==> src/rtl/pingpong_buf_pkg.sv <==
// ============================================================================
// pingpong_buf_pkg
// Occupancy encodings and state type shared by the ping-pong buffer files.
// Revision: 1.0
// ============================================================================
`default_nettype none

package pingpong_buf_pkg;

  localparam int CNT_W = 2;

  localparam logic [CNT_W-1:0] CNT_EMPTY = 2'd0;
  localparam logic [CNT_W-1:0] CNT_ONE   = 2'd1;
  localparam logic [CNT_W-1:0] CNT_FULL  = 2'd2;

  // The occupancy count doubles as the controller state, so the state
  // encoding is exactly the count value presented on the count port.
  typedef enum logic [CNT_W-1:0] {
    ST_EMPTY = CNT_EMPTY,
    ST_ONE   = CNT_ONE,
    ST_FULL  = CNT_FULL
  } cnt_state_e;

endpackage

`default_nettype wire

==> src/rtl/regn_en.sv <==
// ============================================================================
// regn_en
// M-bit register with load enable and asynchronous active-high reset.
// Revision: 1.0
// ============================================================================
`default_nettype none

module regn_en #(
  parameter int M = 16
) (
  input  logic         clk,
  input  logic         rst,
  input  logic         i_en,
  input  logic [M-1:0] i_d,
  output logic [M-1:0] o_q
);

  logic [M-1:0] r_q;

  always_ff @(posedge clk or posedge rst) begin
    if (rst) begin
      r_q <= '0;
    end else if (i_en) begin
      r_q <= i_d;
    end
  end

  assign o_q = r_q;

endmodule

`default_nettype wire

==> src/rtl/pingpong_buf.sv <==
// ============================================================================
// pingpong_buf
// Two-entry ping-pong buffer feeding both banks and a read select to muxnx2.
// Revision: 1.0
// ============================================================================
`default_nettype none

module pingpong_buf
  import pingpong_buf_pkg::*;
#(
  parameter int M = 16
) (
  input  logic             pingpong_buf_port_clk,
  input  logic             pingpong_buf_port_rst,
  input  logic [M-1:0]     pingpong_buf_port_in_data,
  input  logic             pingpong_buf_port_in_valid,
  output logic             pingpong_buf_port_in_ready,
  output logic [M-1:0]     pingpong_buf_port_I0,
  output logic [M-1:0]     pingpong_buf_port_I1,
  output logic             pingpong_buf_port_sel,
  output logic             pingpong_buf_port_out_valid,
  input  logic             pingpong_buf_port_out_ready,
  output logic [CNT_W-1:0] pingpong_buf_port_count
);

  logic clk;
  logic rst;

  cnt_state_e r_state;
  cnt_state_e w_state_nxt;
  logic       r_wp;
  logic       r_rp;
  logic       w_in_ready;
  logic       w_out_valid;
  logic       w_push;
  logic       w_pop;
  logic [M-1:0] w_bank0;
  logic [M-1:0] w_bank1;

  assign clk = pingpong_buf_port_clk;
  assign rst = pingpong_buf_port_rst;

  // Handshake qualifiers come straight from the state register, which keeps
  // every output free of combinational paths from the inputs.
  assign w_in_ready  = (r_state != ST_FULL);
  assign w_out_valid = (r_state != ST_EMPTY);
  assign w_push      = pingpong_buf_port_in_valid  & w_in_ready;
  assign w_pop       = pingpong_buf_port_out_ready & w_out_valid;

  always_ff @(posedge clk or posedge rst) begin
    if (rst) begin
      r_state <= ST_EMPTY;
      r_wp    <= 1'b0;
      r_rp    <= 1'b0;
    end else begin
      r_state <= w_state_nxt;
      if (w_push) begin
        r_wp <= ~r_wp;
      end
      if (w_pop) begin
        r_rp <= ~r_rp;
      end
    end
  end

  always_comb begin
    w_state_nxt = r_state;
    case (r_state)
      ST_EMPTY: begin
        if (w_push) begin
          w_state_nxt = ST_ONE;
        end
      end
      ST_ONE: begin
        if (w_push && !w_pop) begin
          w_state_nxt = ST_FULL;
        end else if (w_pop && !w_push) begin
          w_state_nxt = ST_EMPTY;
        end
      end
      ST_FULL: begin
        if (w_pop) begin
          w_state_nxt = ST_ONE;
        end
      end
      default: begin
        w_state_nxt = ST_EMPTY;
      end
    endcase
  end

  regn_en #(.M(M)) u_bank0 (
    .clk  (clk),
    .rst  (rst),
    .i_en (w_push & ~r_wp),
    .i_d  (pingpong_buf_port_in_data),
    .o_q  (w_bank0)
  );

  regn_en #(.M(M)) u_bank1 (
    .clk  (clk),
    .rst  (rst),
    .i_en (w_push & r_wp),
    .i_d  (pingpong_buf_port_in_data),
    .o_q  (w_bank1)
  );

  assign pingpong_buf_port_I0        = w_bank0;
  assign pingpong_buf_port_I1        = w_bank1;
  assign pingpong_buf_port_sel       = r_rp;
  assign pingpong_buf_port_in_ready  = w_in_ready;
  assign pingpong_buf_port_out_valid = w_out_valid;
  assign pingpong_buf_port_count     = r_state;

endmodule

`default_nettype wire
==> config.mk <==
export PLATFORM = asap7
export DESIGN_NAME = pingpong_buf
export DESIGN_NICKNAME = d
export VERILOG_FILES = /design/src/rtl/pingpong_buf_pkg.sv /design/src/rtl/regn_en.sv /design/src/rtl/pingpong_buf.sv
export SDC_FILE = /design/constraint.sdc
export NUM_CORES = 1
export LEC_CHECK = 0
export ABC_CLOCK_PERIOD_IN_PS = 230
export BUFFER_PORTS_ARGS = -buffer_cell BUFx2_ASAP7_75t_R
export CORE_MARGIN = 0.5
export CORE_UTILIZATION = 35
export CORNER = TC
export DETAILED_ROUTE_END_ITERATION = 12
export RECOVER_POWER = 50
export SLEW_MARGIN = 20
export SYNTH_ARGS = -nofsm -noshare
export SYNTH_HDL_FRONTEND = slang
export SYNTH_SLANG_ARGS = --single-unit
==> constraint.sdc <==
# times in ps, capacitances in fF
create_clock -name pingpong_buf_port_clk -period 230 [get_ports pingpong_buf_port_clk]
set_input_delay 11.5 -clock pingpong_buf_port_clk [delete_from_list [all_inputs] [get_ports pingpong_buf_port_clk]]
set_output_delay 11.5 -clock pingpong_buf_port_clk [all_outputs]
set_load 1 [all_outputs]
# Word level (Yosys, flattened, before mapping)
# Cells that the tools add are included.
# totals
memories	0
reg_bits	36
latchBits	0
output_inout_bits	37
ram_bits	0
mem_bits_ro	0
# op_classes
n_lt_le_gt_ge	0
eq_ne	6
shifts	0
mul	0
div_mod_pow	0
bitwise	6
n_mux	5
n_addsub	0
n_reduce_logical	7
# op_table
cell	n
2-bit two-way mux	4
2-bit != test (second input constant)	3
2-bit case mux with 3 select lines	1
1-bit AND	4
3-bit != test (second input constant)	1
3-bit AND reduction	1
2-bit by 1-bit equality test with 1-bit output (second input constant)	1
2-bit equality test (second input constant)	1
1-bit logical AND	2
1-bit logical NOT	2
2-bit logical NOT	1
1-bit inverter	2
2-bit nonzero test	1

# Logic depth before layout (Yosys ltp)
# Gate-level depths: netlist of the first run.
# logic_depth
ltp_word	7
mapped_depth	5

# Hierarchy
# From an unflattened synthesis of the first run, not the netlist that was laid out.
# unflattened
cells_unflattened	196
area_unflattened_um2	25.500
# by_module_without_submodules
mod	instances	seq_area_each_um2	area_each_um2	cells_each
regn_en	2	6.065	10.964	85
pingpong_buf	1	1.516	3.572	26

# Worst setup path after synthesis of the first run
# Ideal clock, no wire load.
# synth_timing
kind	reg-to-reg
startpoint	register r_state[1] (netlist: pingpong_buf_port_count[1])
endpoint	register u_bank1.r_q[1] (netlist: u_bank1.o_q[1])
synth_period_minus_slack_ps	207.1
slack_ps	22.9
arrival_time_ps	188.3
path_buffers	1
path_stages_with_launch	5
required_ps	211.2
cell_sequence	DFFASRHQNx1 -> INVx4 -> AO211x2 -> BUFx3 -> OA21x2
# synth_between
elab_chain_cells	3
# synth_lines
item	line_no	rtl
start, declared	pingpong_buf.sv:29	cnt_state_e r_state;
start signal, assigned	pingpong_buf.sv:56	r_state <= w_state_nxt;
2-bit != test	pingpong_buf.sv:45	assign w_in_ready = (r_state != ST_FULL);
1-bit AND	pingpong_buf.sv:47	assign w_push = pingpong_buf_port_in_valid & w_in_ready;
1-bit AND	pingpong_buf.sv:103	.i_en (w_push & r_wp),
end signal, assigned	regn_en.sv:24	r_q <= i_d;
end, declared	regn_en.sv:18	logic [M-1:0] r_q;
# No other way between the ends.
# A chain may end at the register's enable or synchronous reset.

# Final worst setup path of the first run
# layout_timing
startpoint	register r_state[1] (netlist: pingpong_buf_port_count[1])
endpoint	register u_bank1.r_q[7] (netlist: u_bank1.o_q[7])
# Same word-level chain as after synthesis.

==> results.json, run 1 <==
{
  "status": "complete, no violations",
  "grt_overflow": 0,
  "fill_cells": 392,
  "use_m2": 0.139,
  "cts_buffer_depth": 2,
  "grt_use_m3": 0.111,
  "grt_max_degree": 37,
  "grt_use_m4": 0.0270,
  "dp_hpwl_um": 284,
  "start_util": 0.361,
  "coreArea_um2": 66.5,
  "slew_violations": 0,
  "grtUsageTotal": 0.0606,
  "cts.htree.levels": 2,
  "wl_per_cell_um": 1.13,
  "crit_path_max_incr_delay_ps": 83,
  "synth.largest_area_cell": "DFFASRHQNx1",
  "path_cells": "INVx4, AO211x2, BUFx6f, OA21x2",
  "drc": 0,
  "numPortBuffers": 56,
  "r2r_slack_ps": 13,
  "clk_latency_ps": 51,
  "cts-buffers-inserted": 5,
  "synth_area_um2": 24.0,
  "maxSlewHeadroom": 0.495,
  "first_global_vias": 1648,
  "dieWidth_um": 9.28,
  "worstMarginPinSlew_ps": 162,
  "cts.hold.buffers_added": 36,
  "hp-class": "input port to register",
  "synth_area_per_cell_um2": 0.148,
  "ys_seq_area_frac": 0.569,
  "synth_cell_types": 17,
  "final_nets": 316,
  "drive_above_1_share": 0.490,
  "cts-root-buf": "BUFx2",
  "synth-adder-area-share": 0,
  "fmax_ghz": 4.62,
  "hold_slack_ps": 12.4,
  "antenna_left": 0,
  "leakage_nw": 22.5,
  "seqPwrFrac": 0.453,
  "path_buf_inv": 2,
  "syn2layout_area_growth_pct": 43.6,
  "switchingPower_mw": 0.231,
  "synth_comb_area_leader": "compound AO/OA/AOI/OAI gates",
  "power_density_nw_per_um2": 21300,
  "yosys.area_share.simple": 0.146,
  "crit_slowest_cell": "DFFASRHQNx1",
  "path_class": "register to register",
  "final_hold_viol_count": 0,
  "critPathLaunchType": "register",
  "fp-row-count": 30,
  "netlist_instances": 162,
  "crit_family": "flip-flops",
  "clock_sinks": 36,
  "cp_max_fo": 23,
  "synthTopCellsByArea": "DFFASRHQNx1 57%, OA21x2 14%, NAND2x1 13%",
  "cts_tree": "built",
  "pin_count": 57,
  "setup_viol": 0,
  "place.gp.congestion": 0.516,
  "clockPowerShare": 0.139,
  "fin_skew_ps": 4.57,
  "routed_wl_um": 402,
  "grt_pass1_wl_um": 682,
  "period_needed_ps": 217,
  "dieArea_um2": 86.1,
  "p_sw_frac": 0.316,
  "ys_ff_latch": 36,
  "dr.pass1.iters": 3,
  "crit_required_ps": 265,
  "die_h_um": 9.28,
  "arrival_ps": 251,
  "vias_per_cell": 5.00,
  "cts.clk_slew.worst_paths_ps": 32,
  "synth_compound_gate_area_share": 0.168,
  "pwr-share-comb": 0.408,
  "synth_xor_area_frac": 0.00668,
  "fin_crit_sh": 0.942,
  "cts_resized": 0,
  "fin_tns_setup_ps": 0,
  "rsz0062_at_grt": "false",
  "maxCapViolations": 0,
  "post-cts-setup-buffer-count": 0,
  "synth_top_area_share": 0.569,
  "peakVddDrop_uv": 3610,
  "drt-initial-drc-count": 14,
  "top_usage_layer": "M2",
  "end_kind": "register",
  "p_int_mw": 0.501,
  "synth-warning-count": 1,
  "vias": 1780,
  "diodes": 0
}
Yosys cell counts:
library cell,number
BUFx6f,4
OR3x1,1
INVx4,1
OA21x2,32
AOI21x1,1
AND4x1,1
TIEHIx1,1
AO21x2,1
XNOR2x2,1
INVx1,38
BUFx3,3
AND2x2,3
AO21x1,2
AO221x1,1
AO211x2,1
NAND2x1,35
DFFASRHQNx1,36
final timing paths:
path / startpoint / endpoint / cells past startpoint
min: pingpong_buf_port_in_data[1] / u_bank1.o_q[1] / 4
max in group asynchronous: pingpong_buf_port_rst / u_bank0.o_q[6] / 4
min reg2reg: u_bank1.o_q[15] / u_bank1.o_q[15] / 2
max: pingpong_buf_port_count[1] / u_bank1.o_q[7] / 4
max reg2reg: pingpong_buf_port_count[1] / u_bank1.o_q[7] / 4
min in group asynchronous: pingpong_buf_port_rst / u_bank1.o_q[1] / 4
power groups by stage:
stage               clock network (mW)  logic (mW)  registers [mW]
finish                           0.102       0.299           0.332
global route                     0.110       0.315           0.337
CTS                              0.105       0.302           0.333
detailed placement                   0       0.291           0.338
global placement                     0       0.289           0.339
floorplan                            0       0.203           0.331
cell type report:
cell class | instances | area [um^2] | share of cell area
well taps | 60 | 1.75 | 0.0508
multi-input cells | 79 | 7.71 | 0.224
tie cells | 36 | 1.57 | 0.0457
clock buffers | 7 | 0.642 | 0.0186
inverters | 39 | 1.75 | 0.0508
flip-flops and latches | 36 | 13.6 | 0.396
repair buffers | 99 | 7.39 | 0.214
cells in the final DEF (no fill, tap or decap):
cell | Yosys | routed
AO21x2 | 1 | 1
AO221x1 | 1 | 1
OR3x1 | 1 | 1
AO21x1 | 2 | 2
BUFx10 | 0 | 1
AND4x1 | 1 | 1
INVx1 | 38 | 38
NAND2x1 | 35 | 35
AND2x2 | 3 | 3
AO211x2 | 1 | 1
INVx4 | 1 | 1
OA21x2 | 32 | 32
BUFx2 | 0 | 101
DFFASRHQNx1 | 36 | 36
BUFx3 | 3 | 2
XNOR2x2 | 1 | 1
AOI21x1 | 1 | 1
BUFx6f | 4 | 2
TIEHIx1 | 1 | 36
stage by stage:
step / setup WS (ps) / std cells / power, mW / utilization / cell area, um^2
2_1_floorplan: 22.9 / 197 / 0.534 / - / 25.5
3_3_place_gp: 23.8 / 312 / 0.628 / 0.469 / 31.2
3_5_place_dp: 21.4 / 312 / 0.629 / 0.469 / 31.2
4_1_cts: 15.8 / 355 / 0.740 / 0.518 / 34.4
5_1_grt: 6.14 / 356 / 0.763 / 0.518 / 34.5
6_report: 13.4 / 356 / 0.733 / 0.518 / 34.5
sequential cells by signal, indices dropped and copies added, names as in the netlist:
signal,flops
u_bank1.o_q,16
u_bank0.o_q,16
r_wp,1
pingpong_buf_port_count,2
pingpong_buf_port_sel,1
cells by family (layout without fill, tap and decap cells):
| logic type | count (synthesis) | in the layout |
|---|---|---|
| XOR/XNOR | 1 | 1 |
| AND/OR/NAND/NOR | 40 | 40 |
| flip-flops | 36 | 36 |
| AO/OA/AOI/OAI | 38 | 38 |
| buffers and inverters | 46 | 145 |
| other | 1 | 36 |
per-layer routing:
metal	wire, um	up-vias
M4	35	30
M7	0	-
M2	171	942
M6	0	0
M5	16	0
M1	-	713
M3	178	95
worst register-to-register path: stages, from the launching register on:
cell and delay, ps:
DFFASRHQNx1 83, INVx4 20, AO211x2 35, BUFx6f 29
OA21x2 34
No activity file was read; power rests on OpenSTA's default activity.
==> inputs of run 2 (changes only) <==
BUFFER_PORTS_ARGS = -buffer_cell BUFx4_ASAP7_75t_R   (was -buffer_cell BUFx2_ASAP7_75t_R)
==> results.json, run 2 (same netlist as run 1, synthesis figures left out) <==
{
  "cts-root-buf": "BUFx2",
  "mostFrequentLayoutCells": "56 x BUFx4, 47 x BUFx2, 38 x INVx1",
  "fp-row-count": 30,
  "clockPowerShare": 0.133,
  "wl_per_cell_um": 1.15,
  "drc": 0,
  "path_class": "register to output port",
  "clk_latency_ps": 52,
  "grt_use_m4": 0.0270,
  "cts_buffer_depth": 2,
  "pwr-share-comb": 0.444,
  "vias_per_cell": 4.97,
  "grt_use_m3": 0.120,
  "fin_area_um2": 36.4,
  "syn2layout_area_growth_pct": 51.6,
  "leakage_nw": 25.9,
  "pin_count": 57,
  "maxCapViolations": 0,
  "fmax_ghz": 4.66,
  "status": "complete, no violations",
  "grt_max_degree": 37,
  "use_m2": 0.147,
  "slew_violations": 0,
  "final_hold_viol_count": 0,
  "detailedPlace.worstSlack_ps": 25.3,
  "cts.clk_slew.worst_paths_ps": 32,
  "arrival_ps": 203,
  "power_density_nw_per_um2": 21500,
  "die_h_um": 9.28,
  "grt_pass1_wl_um": 722,
  "crit_required_ps": 219,
  "peakVddDrop_uv": 3460,
  "dr.pass1.iters": 2,
  "fill_cells": 384,
  "hp-class": "input port to register",
  "worstMarginPinSlew_ps": 160,
  "antenna_left": 0,
  "final_nets": 319,
  "cts.hold.buffers_added": 30,
  "layout_commonest_cell": "BUFx4",
  "setup_ws_ps": 15.3,
  "start_util": 0.361,
  "cts-buffers-inserted": 5,
  "drive_above_1_share": 0.497,
  "cts.htree.levels": 2,
  "place_area_um2": 32.8,
  "cts_resized": 0,
  "grtUsageTotal": 0.0641,
  "vias": 1790,
  "period_needed_ps": 215,
  "first_global_vias": 1706,
  "post-cts-setup-buffer-count": 0,
  "p_sw_frac": 0.302,
  "dieArea_um2": 86.1,
  "clock_sinks": 36,
  "maxSlewHeadroom": 0.501,
  "p_int_mw": 0.547,
  "grt_overflow": 0,
  "routed_wl_um": 414,
  "setup_viol": 0,
  "end_kind": "output port",
  "cp_max_fo": 5,
  "numPortBuffers": 56,
  "seqPwrFrac": 0.423,
  "switchingPower_mw": 0.237,
  "fin_skew_ps": 4.77,
  "top_usage_layer": "M2",
  "coreArea_um2": 66.5,
  "critPathLaunchType": "register",
  "place.gp.congestion": 0.524,
  "cts_tree": "built",
  "fin_tns_setup_ps": 0,
  "diodes": 0,
  "drt-initial-drc-count": 2,
  "dieWidth_um": 9.28,
  "fin_crit_sh": 0.934,
  "rsz0062_at_grt": "false",
  "dp_hpwl_um": 281
}
[run 2: metal layers]
| layer | vias to the layer above | routed length (um) |
|---|---|---|
| M7 | - | 0 |
| M6 | 0 | 0 |
| M5 | 0 | 16 |
| M4 | 28 | 28 |
| M3 | 87 | 190 |
| M2 | 955 | 177 |
| M1 | 720 | - |
[run 2: metrics by stage]
stage          hold slack, ps  power [mW]   util  instances
4_1_cts               0.00785       0.787  0.537        350
6_report                 8.41       0.784  0.547        360
3_5_place_dp             33.2       0.676  0.493        312
3_3_place_gp             32.5       0.675  0.493        312
2_1_floorplan            6.11       0.534      -        197
5_1_grt                  5.32       0.816  0.547        360
[run 2: area by class of cell]
| cell class | instances | area (um^2) | area share |
|---|---|---|---|
| Sequential cell | 36 | 13.6 | 0.375 |
| Timing Repair Buffer | 102 | 9.26 | 0.254 |
| Multi-Input combinational cell | 79 | 7.71 | 0.212 |
| Inverter | 39 | 1.75 | 0.0481 |
| Tap cell | 60 | 1.75 | 0.0481 |
| Tie cell | 36 | 1.57 | 0.0433 |
| Clock buffer | 7 | 0.612 | 0.0168 |
| Clock inverter | 1 | 0.0875 | 0.00240 |
[run 2: final timing paths]
path / slack (ps) / startpoint / cells after the start / to
min reg2reg: 68 / u_bank0.o_q[9] / 2 / u_bank0.o_q[9]
min in group asynchronous: 29 / pingpong_buf_port_rst / 4 / u_bank1.o_q[1]
min: 8 / pingpong_buf_port_out_ready / 3 / pingpong_buf_port_count[0]
max reg2reg: 15 / pingpong_buf_port_count[1] / 5 / u_bank0.o_q[4]
max in group asynchronous: 163 / pingpong_buf_port_rst / 4 / u_bank1.o_q[10]
max: 15 / pingpong_buf_port_count[0] / 3 / pingpong_buf_port_in_ready
[run 2: critical path: stages (launching register included)]
cell and delay, ps:
DFFASRHQNx1 72, BUFx3 30, NAND2x1 20, BUFx4 30
[run 2: power groups by stage]
stage | combinational (mW) | sequential, mW | clock (mW)
finish | 0.348 | 0.331 | 0.104
global route | 0.366 | 0.337 | 0.113
CTS | 0.348 | 0.332 | 0.107
detailed placement | 0.338 | 0.338 | 0
global placement | 0.335 | 0.339 | 0
floorplan | 0.203 | 0.331 | 0
==> inputs of run 3 (changes only) <==
CELL_PAD_IN_SITES_DETAIL_PLACEMENT = 1   (was default)
CELL_PAD_IN_SITES_GLOBAL_PLACEMENT = 2   (was default)
CORE_ASPECT_RATIO = 1.2   (was default)
CORE_UTILIZATION = 33   (was 35)
PLACE_DENSITY_LB_ADDON = 0.1   (was default)
==> results.json, run 3 (same netlist as run 1, synthesis figures left out) <==
{
  "crit_required_ps": 265,
  "fin_crit_sh": 0.963,
  "critPathLaunchType": "register",
  "clock_sinks": 36,
  "dr.pass1.iters": 2,
  "slew_violations": 0,
  "vias": 1797,
  "cts-buffers-inserted": 5,
  "dieArea_um2": 90.8,
  "antenna_left": 0,
  "grt_max_degree": 37,
  "syn2layout_area_growth_pct": 51.0,
  "die_h_um": 10.3,
  "fill_cells": 529,
  "wl_per_cell_um": 1.29,
  "coreArea_um2": 70.9,
  "critPathLaunch": "pingpong_buf_port_count[1]",
  "pin_count": 57,
  "hp-class": "input port to register",
  "final_nets": 314,
  "diodes": 0,
  "cp_max_fo": 32,
  "cts_tree": "built",
  "first_global_vias": 1712,
  "fmax_ghz": 4.52,
  "grt_overflow": 0,
  "setup_viol": 0,
  "grtUsageTotal": 0.0643,
  "power_density_nw_per_um2": 21600,
  "worstMarginPinSlew_ps": 161,
  "fin_skew_ps": 4.91,
  "vias_per_cell": 4.95,
  "start_util": 0.339,
  "place_inst": 319,
  "setup_ws_ps": 8.59,
  "dp_hpwl_um": 307,
  "layout_commonest_cell": "BUFx4",
  "numPortBuffers": 56,
  "cts_buffer_depth": 2,
  "r2r_start": "pingpong_buf_port_count[1]",
  "detailedPlace.worstSlack_ps": 14.2,
  "final_hold_viol_count": 0,
  "clk_latency_ps": 52,
  "fin_tns_setup_ps": 0,
  "dieWidth_um": 8.78,
  "maxSlewHeadroom": 0.497,
  "peakVddDrop_uv": 3620,
  "cts.clk_slew.worst_paths_ps": 32,
  "status": "complete, no violations",
  "end_kind": "register",
  "drc": 0,
  "drive_above_1_share": 0.488,
  "fp-row-count": 34,
  "rsz0062_at_grt": "false",
  "path_class": "register to register",
  "drt-initial-drc-count": 22,
  "period_needed_ps": 221,
  "fin_cells": 363,
  "arrival_ps": 257,
  "leakage_nw": 25.5,
  "worstHoldStart": "pingpong_buf_port_out_ready",
  "place.gp.congestion": 0.532,
  "routed_wl_um": 468,
  "cts.htree.levels": 2,
  "maxCapViolations": 0,
  "mostFrequentLayoutCells": "56 x BUFx4, 43 x BUFx2, 38 x INVx1",
  "grt_pass1_wl_um": 752,
  "cts-root-buf": "BUFx2"
}
run 3: changes by cell type in the layout (fill, tap and decap cells not counted):
cell	delta
BUFx2	-4
INVx4	-1
run 3: through the flow:
step	util	power (mW)	hold WS [ps]	instance area (um^2)
after floorplan	-	0.534	6.11	25.5
after global placement	0.465	0.676	33.6	32.9
after detailed placement	0.465	0.677	33.6	32.9
after CTS	0.494	0.785	0.0923	35.0
after global routing	0.511	0.814	1.07	36.2
final	0.511	0.783	2.91	36.2
run 3: worst paths after layout:
kind | end | slack (ps) | depth (start not counted)
setup / recovery | u_bank0.o_q[8] | 9 | 5
hold / removal | pingpong_buf_port_count[1] | 3 | 4
setup reg to reg | u_bank0.o_q[8] | 9 | 5
hold reg to reg | u_bank0.o_q[7] | 69 | 2
max in group asynchronous | u_bank1.o_q[5] | 178 | 3
min in group asynchronous | u_bank1.o_q[3] | 12 | 3
run 3: routing by layer:
| metal | routed length [um] | global-route usage | part of all wire |
|---|---|---|---|
| M7 | 0 | 0 | 0 |
| M6 | 0 | 0 | 0 |
| M5 | 19 | 0.0254 | 0.041 |
| M4 | 31 | 0.0274 | 0.066 |
| M3 | 231 | 0.120 | 0.49 |
| M2 | 186 | 0.145 | 0.40 |
run 3: area by class of cell:
cell class                      count  area (um^2)  share of cell area
Clock buffer                        8        0.685              0.0189
Inverter                           39         1.75              0.0483
Multi-Input combinational cell     79         7.71               0.213
Sequential cell                    36         13.6               0.377
Tap cell                           68         1.98              0.0547
Tie cell                           36         1.57              0.0434
Timing Repair Buffer               97         8.89               0.245
run 3: timing repair:
action	in CTS	in global routing
setup buffers	0	1
hold buffers	19	16
hold endpoints to repair	34	26
setup endpoints to repair	0	2
resized for setup	0	0
run 3: power by group:
group          internal [mW]  leakage [nW]  switching, mW  total (mW)
registers              0.280          6.75         0.0524       0.332
logic                  0.223          18.0          0.124       0.347
clock network         0.0451         0.716         0.0588       0.104
run 3: worst max-delay path: stages, from the launching register on:
cell         delay (ps)
DFFASRHQNx1          81
INVx4                17
AO21x2               29
BUFx6f               32
NAND2x1              18
OA21x2               23
